[src/rtl/controller_pipe_pkg.sv]
// Shared encodings and stage-control records for the pipelined controller.
// The illegal field exists only when CTRL_PIPE_TRAP_EN is defined.
package ctrl_pkg;

  localparam logic [6:0] OP_R     = 7'd51;
  localparam logic [6:0] OP_I     = 7'd19;
  localparam logic [6:0] OP_LW    = 7'd3;
  localparam logic [6:0] OP_SW    = 7'd35;
  localparam logic [6:0] OP_B     = 7'd99;
  localparam logic [6:0] OP_JAL   = 7'd111;
  localparam logic [6:0] OP_JALR  = 7'd103;
  localparam logic [6:0] OP_LUI   = 7'd55;
  localparam logic [6:0] OP_AUIPC = 7'd23;

  localparam logic [2:0] IMM_I = 3'd0;
  localparam logic [2:0] IMM_S = 3'd1;
  localparam logic [2:0] IMM_B = 3'd2;
  localparam logic [2:0] IMM_J = 3'd3;
  localparam logic [2:0] IMM_U = 3'd4;

  localparam logic [1:0] RES_ALU = 2'b00;
  localparam logic [1:0] RES_MEM = 2'b01;
  localparam logic [1:0] RES_PC4 = 2'b10;
  localparam logic [1:0] RES_IMM = 2'b11;

  localparam int CTRL_ALU_W = 4;

  localparam logic [CTRL_ALU_W-1:0] ALU_ADD  = 4'd0;
  localparam logic [CTRL_ALU_W-1:0] ALU_SUB  = 4'd1;
  localparam logic [CTRL_ALU_W-1:0] ALU_AND  = 4'd2;
  localparam logic [CTRL_ALU_W-1:0] ALU_OR   = 4'd3;
  localparam logic [CTRL_ALU_W-1:0] ALU_XOR  = 4'd4;
  localparam logic [CTRL_ALU_W-1:0] ALU_SLT  = 4'd5;
  localparam logic [CTRL_ALU_W-1:0] ALU_SLTU = 4'd6;
  localparam logic [CTRL_ALU_W-1:0] ALU_SLL  = 4'd7;
  localparam logic [CTRL_ALU_W-1:0] ALU_SRL  = 4'd8;
  localparam logic [CTRL_ALU_W-1:0] ALU_SRA  = 4'd9;

  typedef struct packed {
    logic                  reg_write;
    logic [1:0]            result_src;
    logic                  mem_write;
    logic                  jump;
    logic                  branch;
    logic                  jalr;
    logic                  alu_src_a;
    logic                  alu_src_b;
    logic [CTRL_ALU_W-1:0] alu_ctrl;
    logic [2:0]            funct3;
`ifdef CTRL_PIPE_TRAP_EN
    logic                  illegal;
`endif
  } e_ctrl_t;

  typedef struct packed {
    logic       reg_write;
    logic [1:0] result_src;
    logic       mem_write;
`ifdef CTRL_PIPE_TRAP_EN
    logic       illegal;
`endif
  } m_ctrl_t;

  typedef struct packed {
    logic       reg_write;
    logic [1:0] result_src;
`ifdef CTRL_PIPE_TRAP_EN
    logic       illegal;
`endif
  } w_ctrl_t;

  // funct3 010/011 are not branch encodings and never take.
  function automatic logic branch_cond(input logic [2:0] f3, input logic zero,
                                       input logic lt, input logic ltu);
    case (f3)
      3'b000:  return zero;
      3'b001:  return !zero;
      3'b100:  return lt;
      3'b101:  return !lt;
      3'b110:  return ltu;
      3'b111:  return !ltu;
      default: return 1'b0;
    endcase
  endfunction

endpackage

[src/rtl/controller_pipe_if.sv]
// Datapath <-> controller bundle. master = datapath side, slave = controller.
// illegal_w exists only when CTRL_PIPE_TRAP_EN is defined.
interface controller_pipe_if #(
  parameter int ALU_CTRL_W = 4,
  parameter int IMM_SRC_W  = 3
);
  logic [6:0]            opcode_d;
  logic [2:0]            funct3_d;
  logic                  funct7b5_d;
  logic                  en_e;
  logic                  flush_e;
  logic                  zero_e;
  logic                  lt_e;
  logic                  ltu_e;
  logic [IMM_SRC_W-1:0]  imm_src_d;
  logic                  alu_src_a_e;
  logic                  alu_src_b_e;
  logic [ALU_CTRL_W-1:0] alu_ctrl_e;
  logic                  pc_src_e;
  logic                  jalr_e;
  logic                  result_src_e0;
  logic                  reg_write_m;
  logic                  reg_write_w;
  logic                  mem_write_m;
  logic [1:0]            result_src_w;
`ifdef CTRL_PIPE_TRAP_EN
  logic                  illegal_w;
`endif

  modport master (
    output opcode_d, funct3_d, funct7b5_d, en_e, flush_e, zero_e, lt_e, ltu_e,
    input  imm_src_d, alu_src_a_e, alu_src_b_e, alu_ctrl_e, pc_src_e, jalr_e,
           result_src_e0, reg_write_m, reg_write_w, mem_write_m, result_src_w
`ifdef CTRL_PIPE_TRAP_EN
    , input illegal_w
`endif
  );

  modport slave (
    input  opcode_d, funct3_d, funct7b5_d, en_e, flush_e, zero_e, lt_e, ltu_e,
    output imm_src_d, alu_src_a_e, alu_src_b_e, alu_ctrl_e, pc_src_e, jalr_e,
           result_src_e0, reg_write_m, reg_write_w, mem_write_m, result_src_w
`ifdef CTRL_PIPE_TRAP_EN
    , output illegal_w
`endif
  );
endinterface

[src/rtl/controller_pipe_decode.sv]
// Combinational D-stage main + ALU decoder. Unknown opcodes give an all-zero bubble;
// with CTRL_PIPE_TRAP_EN they and non-branch B funct3 values also set illegal.
module ctrl_decode
  import ctrl_pkg::*;
(
  input  logic [6:0] opcode_i,
  input  logic [2:0] funct3_i,
  input  logic       funct7b5_i,
  output e_ctrl_t    ctrl_o,
  output logic [2:0] imm_src_o
);

  logic [CTRL_ALU_W-1:0] alu_ri;

  // funct7b5 only selects sub for R-type and sra/srai for both R and I.
  always_comb begin
    alu_ri = ALU_ADD;
    case (funct3_i)
      3'b000:  alu_ri = (opcode_i == OP_R && funct7b5_i) ? ALU_SUB : ALU_ADD;
      3'b001:  alu_ri = ALU_SLL;
      3'b010:  alu_ri = ALU_SLT;
      3'b011:  alu_ri = ALU_SLTU;
      3'b100:  alu_ri = ALU_XOR;
      3'b101:  alu_ri = funct7b5_i ? ALU_SRA : ALU_SRL;
      3'b110:  alu_ri = ALU_OR;
      default: alu_ri = ALU_AND;
    endcase
  end

  always_comb begin
    ctrl_o    = '0;
    imm_src_o = IMM_I;
    case (opcode_i)
      OP_R: begin
        ctrl_o.reg_write = 1'b1;
        ctrl_o.alu_ctrl  = alu_ri;
      end
      OP_I: begin
        ctrl_o.reg_write = 1'b1;
        ctrl_o.alu_src_b = 1'b1;
        ctrl_o.alu_ctrl  = alu_ri;
      end
      OP_LW: begin
        ctrl_o.reg_write  = 1'b1;
        ctrl_o.result_src = RES_MEM;
        ctrl_o.alu_src_b  = 1'b1;
      end
      OP_SW: begin
        ctrl_o.mem_write = 1'b1;
        ctrl_o.alu_src_b = 1'b1;
        imm_src_o        = IMM_S;
      end
      OP_B: begin
        ctrl_o.branch   = 1'b1;
        ctrl_o.alu_ctrl = ALU_SUB;
        ctrl_o.funct3   = funct3_i;
        imm_src_o       = IMM_B;
`ifdef CTRL_PIPE_TRAP_EN
        ctrl_o.illegal  = (funct3_i == 3'b010) || (funct3_i == 3'b011);
`endif
      end
      OP_JAL: begin
        ctrl_o.reg_write  = 1'b1;
        ctrl_o.result_src = RES_PC4;
        ctrl_o.jump       = 1'b1;
        imm_src_o         = IMM_J;
      end
      OP_JALR: begin
        ctrl_o.reg_write  = 1'b1;
        ctrl_o.result_src = RES_PC4;
        ctrl_o.jalr       = 1'b1;
        ctrl_o.alu_src_b  = 1'b1;
      end
      OP_LUI: begin
        ctrl_o.reg_write  = 1'b1;
        ctrl_o.result_src = RES_IMM;
        imm_src_o         = IMM_U;
      end
      OP_AUIPC: begin
        ctrl_o.reg_write = 1'b1;
        ctrl_o.alu_src_a = 1'b1;
        ctrl_o.alu_src_b = 1'b1;
        imm_src_o        = IMM_U;
      end
      default: begin
`ifdef CTRL_PIPE_TRAP_EN
        ctrl_o.illegal = 1'b1;
`endif
      end
    endcase
  end

endmodule

[src/rtl/controller_pipe.sv]
// Pipelined controller: E/M/W control registers and E-stage branch resolution.
// Optional CTRL_PIPE_TRAP_EN carries an illegal-op bit to illegal_w.
module controller_pipe
  import ctrl_pkg::*;
#(
  parameter int ALU_CTRL_W = 4,
  parameter int IMM_SRC_W  = 3
) (
  input  logic               clk,
  input  logic               reset,
  controller_pipe_if.slave   ctrl_if
);

  e_ctrl_t    dec_ctrl;
  logic [2:0] dec_imm_src;
  e_ctrl_t    e_q, e_d;
  m_ctrl_t    m_q, m_d;
  w_ctrl_t    w_q, w_d;

  ctrl_decode u_decode (
    .opcode_i   (ctrl_if.opcode_d),
    .funct3_i   (ctrl_if.funct3_d),
    .funct7b5_i (ctrl_if.funct7b5_d),
    .ctrl_o     (dec_ctrl),
    .imm_src_o  (dec_imm_src)
  );

  always_comb begin
    e_d = dec_ctrl;
    if (ctrl_if.flush_e)   e_d = '0;
    else if (!ctrl_if.en_e) e_d = e_q;
  end

  // A held E instruction has not advanced, so M takes a bubble; on a flush the
  // E instruction still moves on while E itself is cleared.
  always_comb begin
    m_d = '0;
    if (ctrl_if.en_e || ctrl_if.flush_e) begin
      m_d.reg_write  = e_q.reg_write;
      m_d.result_src = e_q.result_src;
      m_d.mem_write  = e_q.mem_write;
`ifdef CTRL_PIPE_TRAP_EN
      m_d.illegal    = e_q.illegal;
`endif
    end
  end

  always_comb begin
    w_d            = '0;
    w_d.reg_write  = m_q.reg_write;
    w_d.result_src = m_q.result_src;
`ifdef CTRL_PIPE_TRAP_EN
    w_d.illegal    = m_q.illegal;
`endif
  end

  always_ff @(posedge clk) begin
    if (reset) begin
      e_q <= '0;
      m_q <= '0;
      w_q <= '0;
    end else begin
      e_q <= e_d;
      m_q <= m_d;
      w_q <= w_d;
    end
  end

  assign ctrl_if.imm_src_d     = IMM_SRC_W'(dec_imm_src);
  assign ctrl_if.alu_src_a_e   = e_q.alu_src_a;
  assign ctrl_if.alu_src_b_e   = e_q.alu_src_b;
  assign ctrl_if.alu_ctrl_e    = ALU_CTRL_W'(e_q.alu_ctrl);
  assign ctrl_if.jalr_e        = e_q.jalr;
  assign ctrl_if.result_src_e0 = e_q.result_src[0];
  assign ctrl_if.pc_src_e      = e_q.jump | e_q.jalr |
                                 (e_q.branch & branch_cond(e_q.funct3, ctrl_if.zero_e,
                                                           ctrl_if.lt_e, ctrl_if.ltu_e));
  assign ctrl_if.reg_write_m   = m_q.reg_write;
  assign ctrl_if.mem_write_m   = m_q.mem_write;
  assign ctrl_if.reg_write_w   = w_q.reg_write;
  assign ctrl_if.result_src_w  = w_q.result_src;
`ifdef CTRL_PIPE_TRAP_EN
  assign ctrl_if.illegal_w     = w_q.illegal;
`endif

endmodule

[src/flat_wrapper.sv]
// flat-port wrapper written by rule: the top's interface ports become plain ports
module controller_pipe_flat import ctrl_pkg::*;
#(
  parameter int ALU_CTRL_W = 4,
  parameter int IMM_SRC_W  = 3
)
  (clk, reset, ctrl_if_opcode_d, ctrl_if_funct3_d, ctrl_if_funct7b5_d, ctrl_if_en_e, ctrl_if_flush_e, ctrl_if_zero_e, ctrl_if_lt_e, ctrl_if_ltu_e, ctrl_if_imm_src_d, ctrl_if_alu_src_a_e, ctrl_if_alu_src_b_e, ctrl_if_alu_ctrl_e, ctrl_if_pc_src_e, ctrl_if_jalr_e, ctrl_if_result_src_e0, ctrl_if_reg_write_m, ctrl_if_reg_write_w, ctrl_if_mem_write_m, ctrl_if_result_src_w);
  controller_pipe_if #(.ALU_CTRL_W(ALU_CTRL_W), .IMM_SRC_W(IMM_SRC_W)) ctrl_if_i ();
  input  logic clk;
  input  logic reset;
  input wire logic [$bits(ctrl_if_i.opcode_d)-1:0] ctrl_if_opcode_d;
  input wire logic [$bits(ctrl_if_i.funct3_d)-1:0] ctrl_if_funct3_d;
  input wire logic [$bits(ctrl_if_i.funct7b5_d)-1:0] ctrl_if_funct7b5_d;
  input wire logic [$bits(ctrl_if_i.en_e)-1:0] ctrl_if_en_e;
  input wire logic [$bits(ctrl_if_i.flush_e)-1:0] ctrl_if_flush_e;
  input wire logic [$bits(ctrl_if_i.zero_e)-1:0] ctrl_if_zero_e;
  input wire logic [$bits(ctrl_if_i.lt_e)-1:0] ctrl_if_lt_e;
  input wire logic [$bits(ctrl_if_i.ltu_e)-1:0] ctrl_if_ltu_e;
  output wire logic [$bits(ctrl_if_i.imm_src_d)-1:0] ctrl_if_imm_src_d;
  output wire logic [$bits(ctrl_if_i.alu_src_a_e)-1:0] ctrl_if_alu_src_a_e;
  output wire logic [$bits(ctrl_if_i.alu_src_b_e)-1:0] ctrl_if_alu_src_b_e;
  output wire logic [$bits(ctrl_if_i.alu_ctrl_e)-1:0] ctrl_if_alu_ctrl_e;
  output wire logic [$bits(ctrl_if_i.pc_src_e)-1:0] ctrl_if_pc_src_e;
  output wire logic [$bits(ctrl_if_i.jalr_e)-1:0] ctrl_if_jalr_e;
  output wire logic [$bits(ctrl_if_i.result_src_e0)-1:0] ctrl_if_result_src_e0;
  output wire logic [$bits(ctrl_if_i.reg_write_m)-1:0] ctrl_if_reg_write_m;
  output wire logic [$bits(ctrl_if_i.reg_write_w)-1:0] ctrl_if_reg_write_w;
  output wire logic [$bits(ctrl_if_i.mem_write_m)-1:0] ctrl_if_mem_write_m;
  output wire logic [$bits(ctrl_if_i.result_src_w)-1:0] ctrl_if_result_src_w;
  assign ctrl_if_i.opcode_d = ctrl_if_opcode_d;
  assign ctrl_if_i.funct3_d = ctrl_if_funct3_d;
  assign ctrl_if_i.funct7b5_d = ctrl_if_funct7b5_d;
  assign ctrl_if_i.en_e = ctrl_if_en_e;
  assign ctrl_if_i.flush_e = ctrl_if_flush_e;
  assign ctrl_if_i.zero_e = ctrl_if_zero_e;
  assign ctrl_if_i.lt_e = ctrl_if_lt_e;
  assign ctrl_if_i.ltu_e = ctrl_if_ltu_e;
  assign ctrl_if_imm_src_d = ctrl_if_i.imm_src_d;
  assign ctrl_if_alu_src_a_e = ctrl_if_i.alu_src_a_e;
  assign ctrl_if_alu_src_b_e = ctrl_if_i.alu_src_b_e;
  assign ctrl_if_alu_ctrl_e = ctrl_if_i.alu_ctrl_e;
  assign ctrl_if_pc_src_e = ctrl_if_i.pc_src_e;
  assign ctrl_if_jalr_e = ctrl_if_i.jalr_e;
  assign ctrl_if_result_src_e0 = ctrl_if_i.result_src_e0;
  assign ctrl_if_reg_write_m = ctrl_if_i.reg_write_m;
  assign ctrl_if_reg_write_w = ctrl_if_i.reg_write_w;
  assign ctrl_if_mem_write_m = ctrl_if_i.mem_write_m;
  assign ctrl_if_result_src_w = ctrl_if_i.result_src_w;
  controller_pipe #(.ALU_CTRL_W(ALU_CTRL_W), .IMM_SRC_W(IMM_SRC_W)) u_core (.clk(clk), .reset(reset), .ctrl_if(ctrl_if_i));
endmodule
[config.mk]
export PLATFORM = ihp-sg13g2
export DESIGN_NAME = controller_pipe_flat
export DESIGN_NICKNAME = d
export VERILOG_FILES = /design/src/rtl/controller_pipe_pkg.sv /design/src/rtl/controller_pipe_if.sv /design/src/rtl/controller_pipe_decode.sv /design/src/rtl/controller_pipe.sv /design/src/flat_wrapper.sv
export SDC_FILE = /design/constraint.sdc
export NUM_CORES = 1
export LEC_CHECK = 0
export BUFFER_PORTS_ARGS = -buffer_cell sg13g2_buf_2
export CAP_MARGIN = 10
export CORE_UTILIZATION = 52
export DETAILED_ROUTE_END_ITERATION = 8
export GPL_ROUTABILITY_DRIVEN = 0
export GPL_TIMING_DRIVEN = 0
export PLACE_DENSITY = 0.8
export RECOVER_POWER = 50
export SYNTH_ARGS = -nofsm -noshare
export SYNTH_HDL_FRONTEND = slang
export SYNTH_SLANG_ARGS = --single-unit
[constraint.sdc]
create_clock -name clk -period 1 [get_ports clk]
set_input_delay 0.1 -clock clk [delete_from_list [all_inputs] [get_ports clk]]
set_output_delay 0.1 -clock clk [all_outputs]
set_load 0.005 [all_outputs]
==> metrics.md, run 1 <==
| Metric | Value |
|---|---|
| Status | `finished clean` |
| Antenna Nets Post-Route | `0` |
| Setup violators final | `0` |
| Worst EP arrival | `0.89 ns` |
| Worst-Margin Slew | `0.258 ns` |
| Iter 0 DRT Violations | `111` |
| Max Fclk | `1.01 GHz` |
| CTS tree | `built` |
| CP top delay family | `flip-flops` |
| Hold buffers post-CTS | `0` |
| Yosys reg bits | `23` |
| Area leader, netlist | `dfrbpq_1` |
| Total number of vias | `998` |
| R2r endpoint | `u_core.e_q[1]` |
| Hold_ws | `just under 0.07 ns` |
| Die ar. | `approximately 0.0097 mm^2` |
| Crit path kind | `flop to output port` |
| Global-route usage over all layers | `6.28%` |
| Num ports | `35` |
| Reg2Reg Depth | `3` |
| Pwr Density | `630 mW/mm^2` |
| Max VDD drop | `0.00916 V` |
| N_taps | `0` |
| Largest family of logic cells by synthesized area | `simple AND/OR/NAND/NOR gates` |
| Sink Count | `23` |
| Number of max-fanout violations in the final report | `0` |
| Dpl cells | `184` |
| RSZ-0062 raised after global routing | `true` |
| Finished Cell Area | `approximately 0.0026 mm^2` |
| Worst slack, placed | `-0.00193 ns` |
| Startpoint types | `flop` |
| Antenna diodes | `0` |
| Simple-gate area share of the yosys netlist | `23.2%` |
| Fin cells | `191` |
| Die height | `98.3 um` |
| Avg Inst Size Synth | `16.7 um^2` |
| Die width | `98.3 um` |
| Largest net degree at the start of global routing | `9` |
| Total routed wirelength | `3830 um` |
| Vias in the first global route | `1068` |
| Max Cap Violations | `0` |
| CP Depth | `5` |
| Reg2Reg Setup Slack | `0.43 ns` |
| Critical path buffers and inverters | `1` |
| Final hold viol count | `0` |
| Dpl hpwl | `3180 um` |
| Initial Utilization | `54.8%` |
| Worst setup EP type | `output port` |
| Synthesized area | `0.00208 mm^2` |
| Worst setup slack after layout | `between 0.01 and 0.015 ns` |
| Post-synth top area share | `54.1%` |
| Sequential fraction of the synthesis area | `54.1%` |
| Hold Crit Class | `input pin to flop` |
| Share of cells above drive strength 1 | `16.2%` |
| P_leak | `82.7 nW` |
| Total negative slack | `0 ns` |
| Core Util, Final | `about 69%` |
| Xor/xnor share of the synthesized area | `2.79%` |
| Crit Path Max Fanout | `2` |
| Fin crit period | `0.988 ns` |
| Post-Syn Instances | `approximately 130` |
| Rows | `16` |
| Port-buffer cells | `34` |
| Synth top area cells | `dfrbpq_1 (54%), nor2_1 (5.9%), a21oi_1 (4.8%), a22oi_1 (4.7%), o21ai_1 (3.0%)` |
| CTS max path bufs | `2` |
| Antenna violations before repair | `0` |
| Worst setup startpoint | `u_core.e_q[1]` |
| Compound-cell area share of the yosys netlist | `13.9%` |
| Post-synth cell types | `25` |
| Synth Flop Type | `dfrbpq_1` |
| Clk Latency, worst-skew pair | `0.19 ns` |
| Vias per cell | `5.23` |
| Routed wire length per instance | `20.0 um` |
| First-pass GRT wire length | `6520 um` |
| P&R area growth vs syn | `25.2%` |
| DR pass1 iterations | `4` |
| Core ar. | `0.00380 mm^2` |
| Total global routing overflow | `0` |
| Multiplexer area fraction after synthesis | `between 1.5 and 2%` |
| Nets | `210` |
| Clock skew | `0.00120 ns` |
| RR Startpoint | `u_core.e_q[1]` |
| H-tree lvl count | `2` |
| Final period utilization | `a little over nine tenths` |
| Placement Cell Area | `0.00257 mm^2` |
| Reg clk slew, reported paths | `0.06 ns` |
| CP Data Required Time | `around 0.9 ns` |
| Critical-path cell with the highest stage delay | `dfrbpq_2` |
| Worst setup endpoint | `ctrl_if_pc_src_e` |
| Ys Warns | `1` |
| CP cell instances | `mux2_1 -> xor2_1 -> a22oi_1 -> o21ai_1 -> buf_2` |
| DRC viols | `0` |
| Final Power | `roughly 1.6 mW` |
| Root Buffer | `buf_2` |
| Slew margin rel. | `approximately 90%` |
| CTS Buf Count | `5` |
| Largest stage delay on the critical path | `around 0.20 ns` |
| Final Max Slew Viols | `0` |
state kept, by name (all words and copies together), names as in the netlist:
signal and flops:
u_core.ctrl_if.mem_write_m 1, u_core.ctrl_if.jalr_e 1, u_core.m_q 2, u_core.e_q 8, u_core.ctrl_if.result_src_w 2, u_core.ctrl_if.result_src_e0 1
u_core.ctrl_if.alu_ctrl_e 4, u_core.ctrl_if.reg_write_m 1, u_core.ctrl_if.reg_write_w 1, u_core.ctrl_if.alu_src_a_e 1, u_core.ctrl_if.alu_src_b_e 1
routing by layer:
metal	track usage [%]	vias up	wire, um
Metal2	16.8	422	2110
Metal3	9.32	20	1610
Metal1	-	556	-
Metal4	0	0	112
Metal5	0	-	0
worst min path at each step:
stage,cells after the start,startpoint,endpoint,slack (ns)
6_report,2,reset,u_core.ctrl_if.reg_write_w,0.07
3_5_place_dp,1,u_core.m_q[2],u_core.ctrl_if.result_src_w[1],0.26
5_1_grt,2,reset,u_core.ctrl_if.result_src_w[0],0.04
3_3_place_gp,1,u_core.m_q[2],u_core.ctrl_if.result_src_w[1],0.25
4_1_cts,2,reset,u_core.ctrl_if.result_src_w[1],0.06
2_1_floorplan,1,reset,u_core.ctrl_if.reg_write_w,0.15
cell type report:
type	instances	area [um^2]
Fill cell	201	1190
Sequential cell	23	1130
Multi-Input combinational cell	88	867
Timing Repair Buffer	38	314
Tie cell	23	167
Buffer	7	50.8
Clock buffer	5	45.4
Inverter	6	32.7
Clock inverter	1	5.44
cell usage in the layout (no fill, tap or decap):
cell type	count
buf_1	24
nand2_1	6
a221oi_1	2
nand3_1	4
xnor2_1	1
or2_1	2
buf_2	26
nor4_1	1
tiehi	23
o21ai_1	7
nor2_1	17
xor2_1	3
or3_1	1
a22oi_1	9
dfrbpq_1	22
mux2_1	2
inv_1	7
and2_1	4
nand2b_1	2
nor3_1	5
nor3_2	1
nor4_2	2
dfrbpq_2	1
nor2b_1	6
a21oi_1	11
nand2_2	1
nand3b_1	1
Yosys cell counts (2+ instances only):
library cell	number
a21oi_1	11
a221oi_1	2
a22oi_1	9
and2_1	4
buf_1	7
dfrbpq_1	23
inv_1	6
mux2_1	2
nand2_1	6
nand2b_1	2
nand3_1	4
nor2_1	17
nor2b_1	6
nor3_1	5
nor4_2	2
o21ai_1	7
or2_1	2
xor2_1	3
report_power, final:
group          internal [mW]  switching, mW  total (mW)
sequential              1.24        0.00223        1.25
combinational         0.0434         0.0704       0.114
clock                  0.103          0.182       0.285
cells by family (layout without fill, tap and decap cells):
logic type,after synthesis,after routing
buf+inv,13,57
flops,23,23
simple gates,53,53
compound gates,29,29
other cells,1,23
mux,2,2
xor+xnor,4,4
repair_timing:
action / in CTS / in global routing
endpoints found under the setup margin: 1 / 1
pin swaps: 1 / 0
gates resized for setup: 1 / 0
setup buffers: 1 / 0
Power figures use the tool's default switching activity.
==> run 2: changes to the inputs <==
CORE_UTILIZATION = 54   (was 52)
PLACE_DENSITY = 0.81   (was 0.8)
SYNTH_HIERARCHICAL = 1   (was default)
==> run 2 against run 1 <==
Net effect:
- critical path depth down 1
- non-clock buffer count up 5
- total power up 1.9%
- clock power up 2%
- worst hold slack worse by 0.021 ns
- maximum frequency up 6.6%
- synthesized cell count up 27%
- largest power group unchanged
- highest routed layer unchanged
==> metrics.md, run 2 <==
| Metric | Value |
|---|---|
| Status | `finished clean` |
| Max reg flops | `8` |
| CP cell instances | `mux2_1 -> nand4_1 -> nand4_1 -> buf_2` |
| Total routed wirelength | `4550 um` |
| Post-CTS setup buffers | `0` |
| Startpoint types | `flop` |
| Final period utilization | `slightly above 90%` |
| DRC viols | `0` |
| Worst-Margin Slew | `about 0.25 ns` |
| Number of max-fanout violations in the final report | `0` |
| Worst setup EP type | `output port` |
| Final hold viol count | `0` |
| Pwr Density | `565 mW/mm^2` |
| Area leader, netlist | `dfrbpq_1` |
| Worst path most repeated cell | `nand4_1` |
| Core Util, Final | `69.2%` |
| Rows | `17` |
| RSZ-0062 raised after global routing | `true` |
| Port-buffer cells | `33` |
| CTS tree | `built` |
| P&R area growth vs syn | `21.6%` |
| Finished Cell Area | `approximately 0.003 mm^2` |
| Placement Cell Area | `between 0.002 and 0.003 mm^2` |
| Post-synth top area share | `46.2%` |
| CTS Buf Count | `5` |
| Die ar. | `~0.010 mm^2` |
| CTS max path bufs | `2` |
| Global-route usage over all layers | `6.59%` |
| Critical-path cell with the highest stage delay | `dfrbpq_2` |
| CP Data Required Time | `roughly 0.90 ns` |
| Antenna violations before repair | `0` |
| Yosys reg bits | `23` |
| Crit Path Max Fanout | `3` |
| Avg Inst Size Synth | `approximately 15 um^2` |
| Clk Latency, worst-skew pair | `0.19 ns` |
| Hold buffers post-CTS | `0` |
| Ys Warns | `5` |
| P_leak | `94.1 nW` |
| Max VDD drop | `0.00276 V` |
| Antenna diodes | `0` |
| Sequential fraction of the synthesis area | `46.2%` |
| Core ar. | `between 0.004 and 0.005 mm^2` |
| Die height | `around 100 um` |
| Worst EP arrival | `0.83 ns` |
| Post-synth cell types | `27` |
| Initial Utilization | `56.9%` |
| Synth Flop Type | `dfrbpq_1` |
| Vias per cell | `5.37` |
| Synth top area cells | `dfrbpq_1 (46%), nand2b_1 (6.7%), a21oi_2 (5.9%), nand2_1 (5.4%), a21oi_1 (3.7%)` |
| Reg clk slew, reported paths | `0.07 ns` |
| Crit path kind | `flop to output port` |
| Multi-input combinational cell area | `0.00114 mm^2` |
| Dpl hpwl | `3690 um` |
| H-tree lvl count | `2` |
| Post-Syn Instances | `159` |
| Routed wire length per instance | `20.1 um` |
| DR pass1 iterations | `4` |
| Max Fclk | `1.08 GHz` |
| Iter 0 DRT Violations | `76` |
| Fillcell total | `about 230` |
| Total global routing overflow | `0` |
| Most common cell after layout, fill and taps aside | `buf_2` |
| Clock skew | `0.00447 ns` |
| Top cells by count, synth | `dfrbpq_1 (23), nand2_1 (18), nand2b_1 (18)` |
| Total number of vias | `1213` |
| Share of cells above drive strength 1 | `20.8%` |
| Max Cap Violations | `0` |
| Root Buffer | `buf_2` |
| Sink Count | `23` |
| Worst slack, placed | `-0.00154 ns` |
| Most flops, register | `u_core/e_q` |
| Hold Crit Class | `input pin to flop` |
| Slew margin rel. | `90.2%` |
| Setup violators final | `0` |
| Largest stage delay on the critical path | `0.21 ns` |
| Largest net degree at the start of global routing | `9` |
| Num ports | `35` |
| Worst setup slack after layout | `0.0728 ns` |
| Commonest cells after routing, fill and taps aside | `buf_2 (30), tiehi (23), buf_1 (22), dfrbpq_1 (22), nand2_1 (20)` |
| First-pass GRT wire length | `7660 um` |
| Fin crit period | `0.927 ns` |
| Nets | `245` |
| Die width | `a little over 100 um` |
| Vias in the first global route | `around 1300` |
| FF+latch area | `0.00113 mm^2` |
| Synthesized area | `0.00244 mm^2` |
| Antenna Nets Post-Route | `0` |
| N_taps | `0` |
| Cell with the most instances after synthesis | `dfrbpq_1` |
| Final Max Slew Viols | `0` |
[run 2: what timing repair did]
| item | in CTS | in global routing |
|---|---|---|
| endpoints found under the hold margin | 0 | 0 |
| resized for setup | 0 | 1 |
| setup endpoints to repair | 0 | 1 |
[run 2: final cells by class]
cell class                 count  area share (%)
multi-input combinational    120            38.4
inverter                       4           0.733
clock inverter                 1           0.183
buffer                        11            4.65
timing repair buffer          39            10.9
clock buffer                   5            1.53
sequential                    23            38.0
tie                           23            5.62
[run 2: metrics by stage]
stage / cells / hold slack (ns) / power (mW) / TNS, ns
3_3_place_gp: 214 / 0.245 / 1.40 / 0
3_5_place_dp: 220 / 0.249 / 1.41 / -0.00154
5_1_grt: 226 / 0.0275 / 1.74 / -0.0222
2_1_floorplan: 181 / 0.153 / 1.35 / 0
6_report: 226 / 0.0475 / 1.68 / 0
4_1_cts: 226 / 0.0383 / 1.69 / 0
[run 2: routing by layer]
layer | track usage [%] | wire length (um)
Metal2 | 18.5 | 2580
Metal3 | 9.18 | 1850
Metal4 | 0 | 123
Metal5 | 0 | 0
[run 2: worst paths after layout]
| path | start | endpoint | slack, ns | cells after the start |
|---|---|---|---|---|
| min | reset | u_core/ctrl_if.result_src_w[0] | 0.05 | 2 |
| max | u_core/e_q[1] | ctrl_if_pc_src_e | 0.07 | 4 |
| min reg2reg | u_core/m_q[2] | u_core/ctrl_if.result_src_w[1] | 0.27 | 1 |
| max reg2reg | u_core/e_q[10] | u_core/e_q[10] | 0.49 | 2 |
[run 2: power by group]
group / total (mW) / internal [mW] / switching [mW]
combinational: 0.151 / 0.0663 / 0.0849
clock: 0.290 / 0.103 / 0.187
sequential: 1.23 / 1.23 / 0.000452
total: 1.68 / 1.40 / 0.272
[run 2: logic make-up (layout without fill, tap and decap cells)]
kind of cell / count (synthesis) / after routing / synth area share (%)
mux: 1 / 1 / 0.744
other cells: 1 / 23 / 0.297
simple gates: 89 / 89 / 32.0
flops: 23 / 23 / 46.2
buf+inv: 15 / 60 / 6.54
xor+xnor: 3 / 3 / 1.78
compound gates: 27 / 27 / 12.5
[run 2: critical path: cells and delay by family, from the launching register on]
kind                   cells  cell delay (ns)
and+or+nand+nor            2             0.15
muxes                      1             0.17
DFF                        1             0.21
buffers and inverters      1             0.10
==> run 3: changes to the inputs <==
==> constraint.sdc (replaced) <==
create_clock -name clk -period 1 [get_ports clk]
set_input_delay 0.05 -clock clk [delete_from_list [all_inputs] [get_ports clk]]
set_output_delay 0.05 -clock clk [all_outputs]
set_load 0.005 [all_outputs]
==> run 3 against run 2 <==
Net effect:
- critical path depth is the same
- global-route usage is essentially flat
- clock-buffer cell count is the same
- first-iteration DRC count grew 6.6%
- via count shrank 0.74%
- register-to-register slack is essentially flat
- sequential share of layout area shrank 0.25 points
- clock power is essentially flat
- combinational power is essentially flat
- design area grew 0.49%
- maximum frequency grew 3.8%
- largest power group unchanged
==> metrics.md, run 3 (synthesis gave the netlist of run 2 again) <==
| Metric | Value |
|---|---|
| Worst setup EP type | `output port` |
| Rows | `17` |
| Antenna violations before repair | `0` |
| Crit path kind | `flop to output port` |
| Total routed wirelength | `roughly 4600 um` |
| Iter 0 DRT Violations | `81` |
| RSZ-0062 raised after global routing | `false` |
| Pwr Density | `563 mW/mm^2` |
| Fin crit period | `0.893 ns` |
| Most common cell after layout, fill and taps aside | `buf_2` |
| Placement Cell Area | `between 0.002 and 0.003 mm^2` |
| P_leak | `92.8 nW` |
| Total negative slack | `0 ns` |
| Vias in the first global route | `1261` |
| Multi-input combinational cell area | `0.00114 mm^2` |
| Dpl hpwl | `3690 um` |
| Port-buffer cells | `33` |
| Max Fclk | `1.12 GHz` |
| Root Buffer | `buf_2` |
| Hold Crit Class | `input pin to flop` |
| Setup violators final | `0` |
| Final Max Slew Viols | `0` |
| CTS tree | `built` |
| Core ar. | `~0.0043 mm^2` |
| Num ports | `35` |
| Routed wire length per instance | `20.1 um` |
| Final period utilization | `89.3%` |
| Clk Latency, worst-skew pair | `0.19 ns` |
| Core Util, Final | `69.6%` |
| H-tree lvl count | `2` |
| Largest stage delay on the critical path | `around 0.22 ns` |
| Die ar. | `0.0105 mm^2` |
| DR pass1 iterations | `4` |
| Total global routing overflow | `0` |
| CTS max path bufs | `2` |
| Max Cap Violations | `0` |
| First-pass GRT wire length | `7660 um` |
| Dpl cells | `220` |
| Finished Cell Area | `0.00298 mm^2` |
| Global-route usage over all layers | `6.60%` |
| Clock skew | `0.00411 ns` |
| Largest net degree at the start of global routing | `9` |
| Fin cells | `227` |
| Critical path buffers and inverters | `1` |
| Vias per cell | `5.30` |
| Reg clk slew, reported paths | `about 0.070 ns` |
| Total number of vias | `1204` |
| Hold_ws | `between 0.09 and 0.1 ns` |
| Worst setup slack after layout | `0.107 ns` |
| Initial Utilization | `a little under three fifths` |
| Commonest cells after routing, fill and taps aside | `buf_2 (30), dfrbpq_1 (23), tiehi (23)` |
| Die height | `102 um` |
| Max reg flops | `8` |
| Antenna diodes | `0` |
| Max VDD drop | `~0.0035 V` |
| CTS Buf Count | `5` |
| CP Data Required Time | `0.95 ns` |
| DRC viols | `0` |
| Startpoint types | `flop` |
| Crit Path Max Fanout | `3` |
| FF+latch area | `0.00113 mm^2` |
| Share of cells above drive strength 1 | `roughly a fifth` |
| Nets | `246` |
| Worst EP arrival | `roughly 0.84 ns` |
| Slew margin rel. | `approximately 90%` |
| CP top delay family | `flip-flops` |
| Final Power | `around 1.7 mW` |
| P&R area growth vs syn | `22.2%` |
| Final hold viol count | `0` |
| CP cell instances | `mux2_1 -> nand4_1 -> nand4_1 -> buf_2` |
| Worst path most repeated cell | `nand4_1` |
| Fillcell total | `around 230` |
| Die width | `roughly 100 um` |
| Worst-Margin Slew | `0.257 ns` |
| Antenna Nets Post-Route | `0` |
| Sink Count | `23` |
| Status | `finished clean` |
| Most flops, register | `u_core/e_q` |
| Critical-path cell with the highest stage delay | `dfrbpq_1` |
| Worst slack, placed | `0.0485 ns` |
| N_taps | `0` |
| Number of max-fanout violations in the final report | `0` |
[run 3: layout make-up]
cell class,instances,area share [%]
Inverter,4,0.730
Sequential cell,23,37.8
Timing Repair Buffer,40,11.4
Clock inverter,1,0.182
Multi-Input combinational cell,120,38.2
Clock buffer,5,1.52
Buffer,11,4.62
Tie cell,23,5.60
[run 3: worst paths after layout]
path	start	endpoint	slack, ns	cells past startpoint
setup / recovery	u_core/e_q[1]	ctrl_if_pc_src_e	0.11	4
hold / removal	ctrl_if_en_e	u_core/e_q[14]	0.09	3
setup reg to reg	u_core/e_q[10]	u_core/e_q[10]	0.49	2
hold reg to reg	u_core/m_q[2]	u_core/ctrl_if.result_src_w[1]	0.27	1
[run 3: repair_timing]
action	in CTS	in global routing
hold buffers	1	0
hold endpoints to repair	3	0
gates resized for setup	0	0
setup endpoints to repair	0	0
setup buffers	0	0
[run 3: tightest hold or removal path: stages]
cell and delay, ns:
buf_2 0.08, nand2b_1 0.08, a21oi_1 0.05
[run 3: per-layer routing]
metal	part of all wire, %	global-route usage [%]	wire (um)
Metal5	0	0	0
Metal4	2.3	0	105
Metal3	41	9.22	1870
Metal2	57	18.5	2590
[run 3: power by group]
part | internal [mW] | switching (mW)
registers | 1.23 | 0.000454
clock network | 0.103 | 0.188
logic | 0.0684 | 0.0846
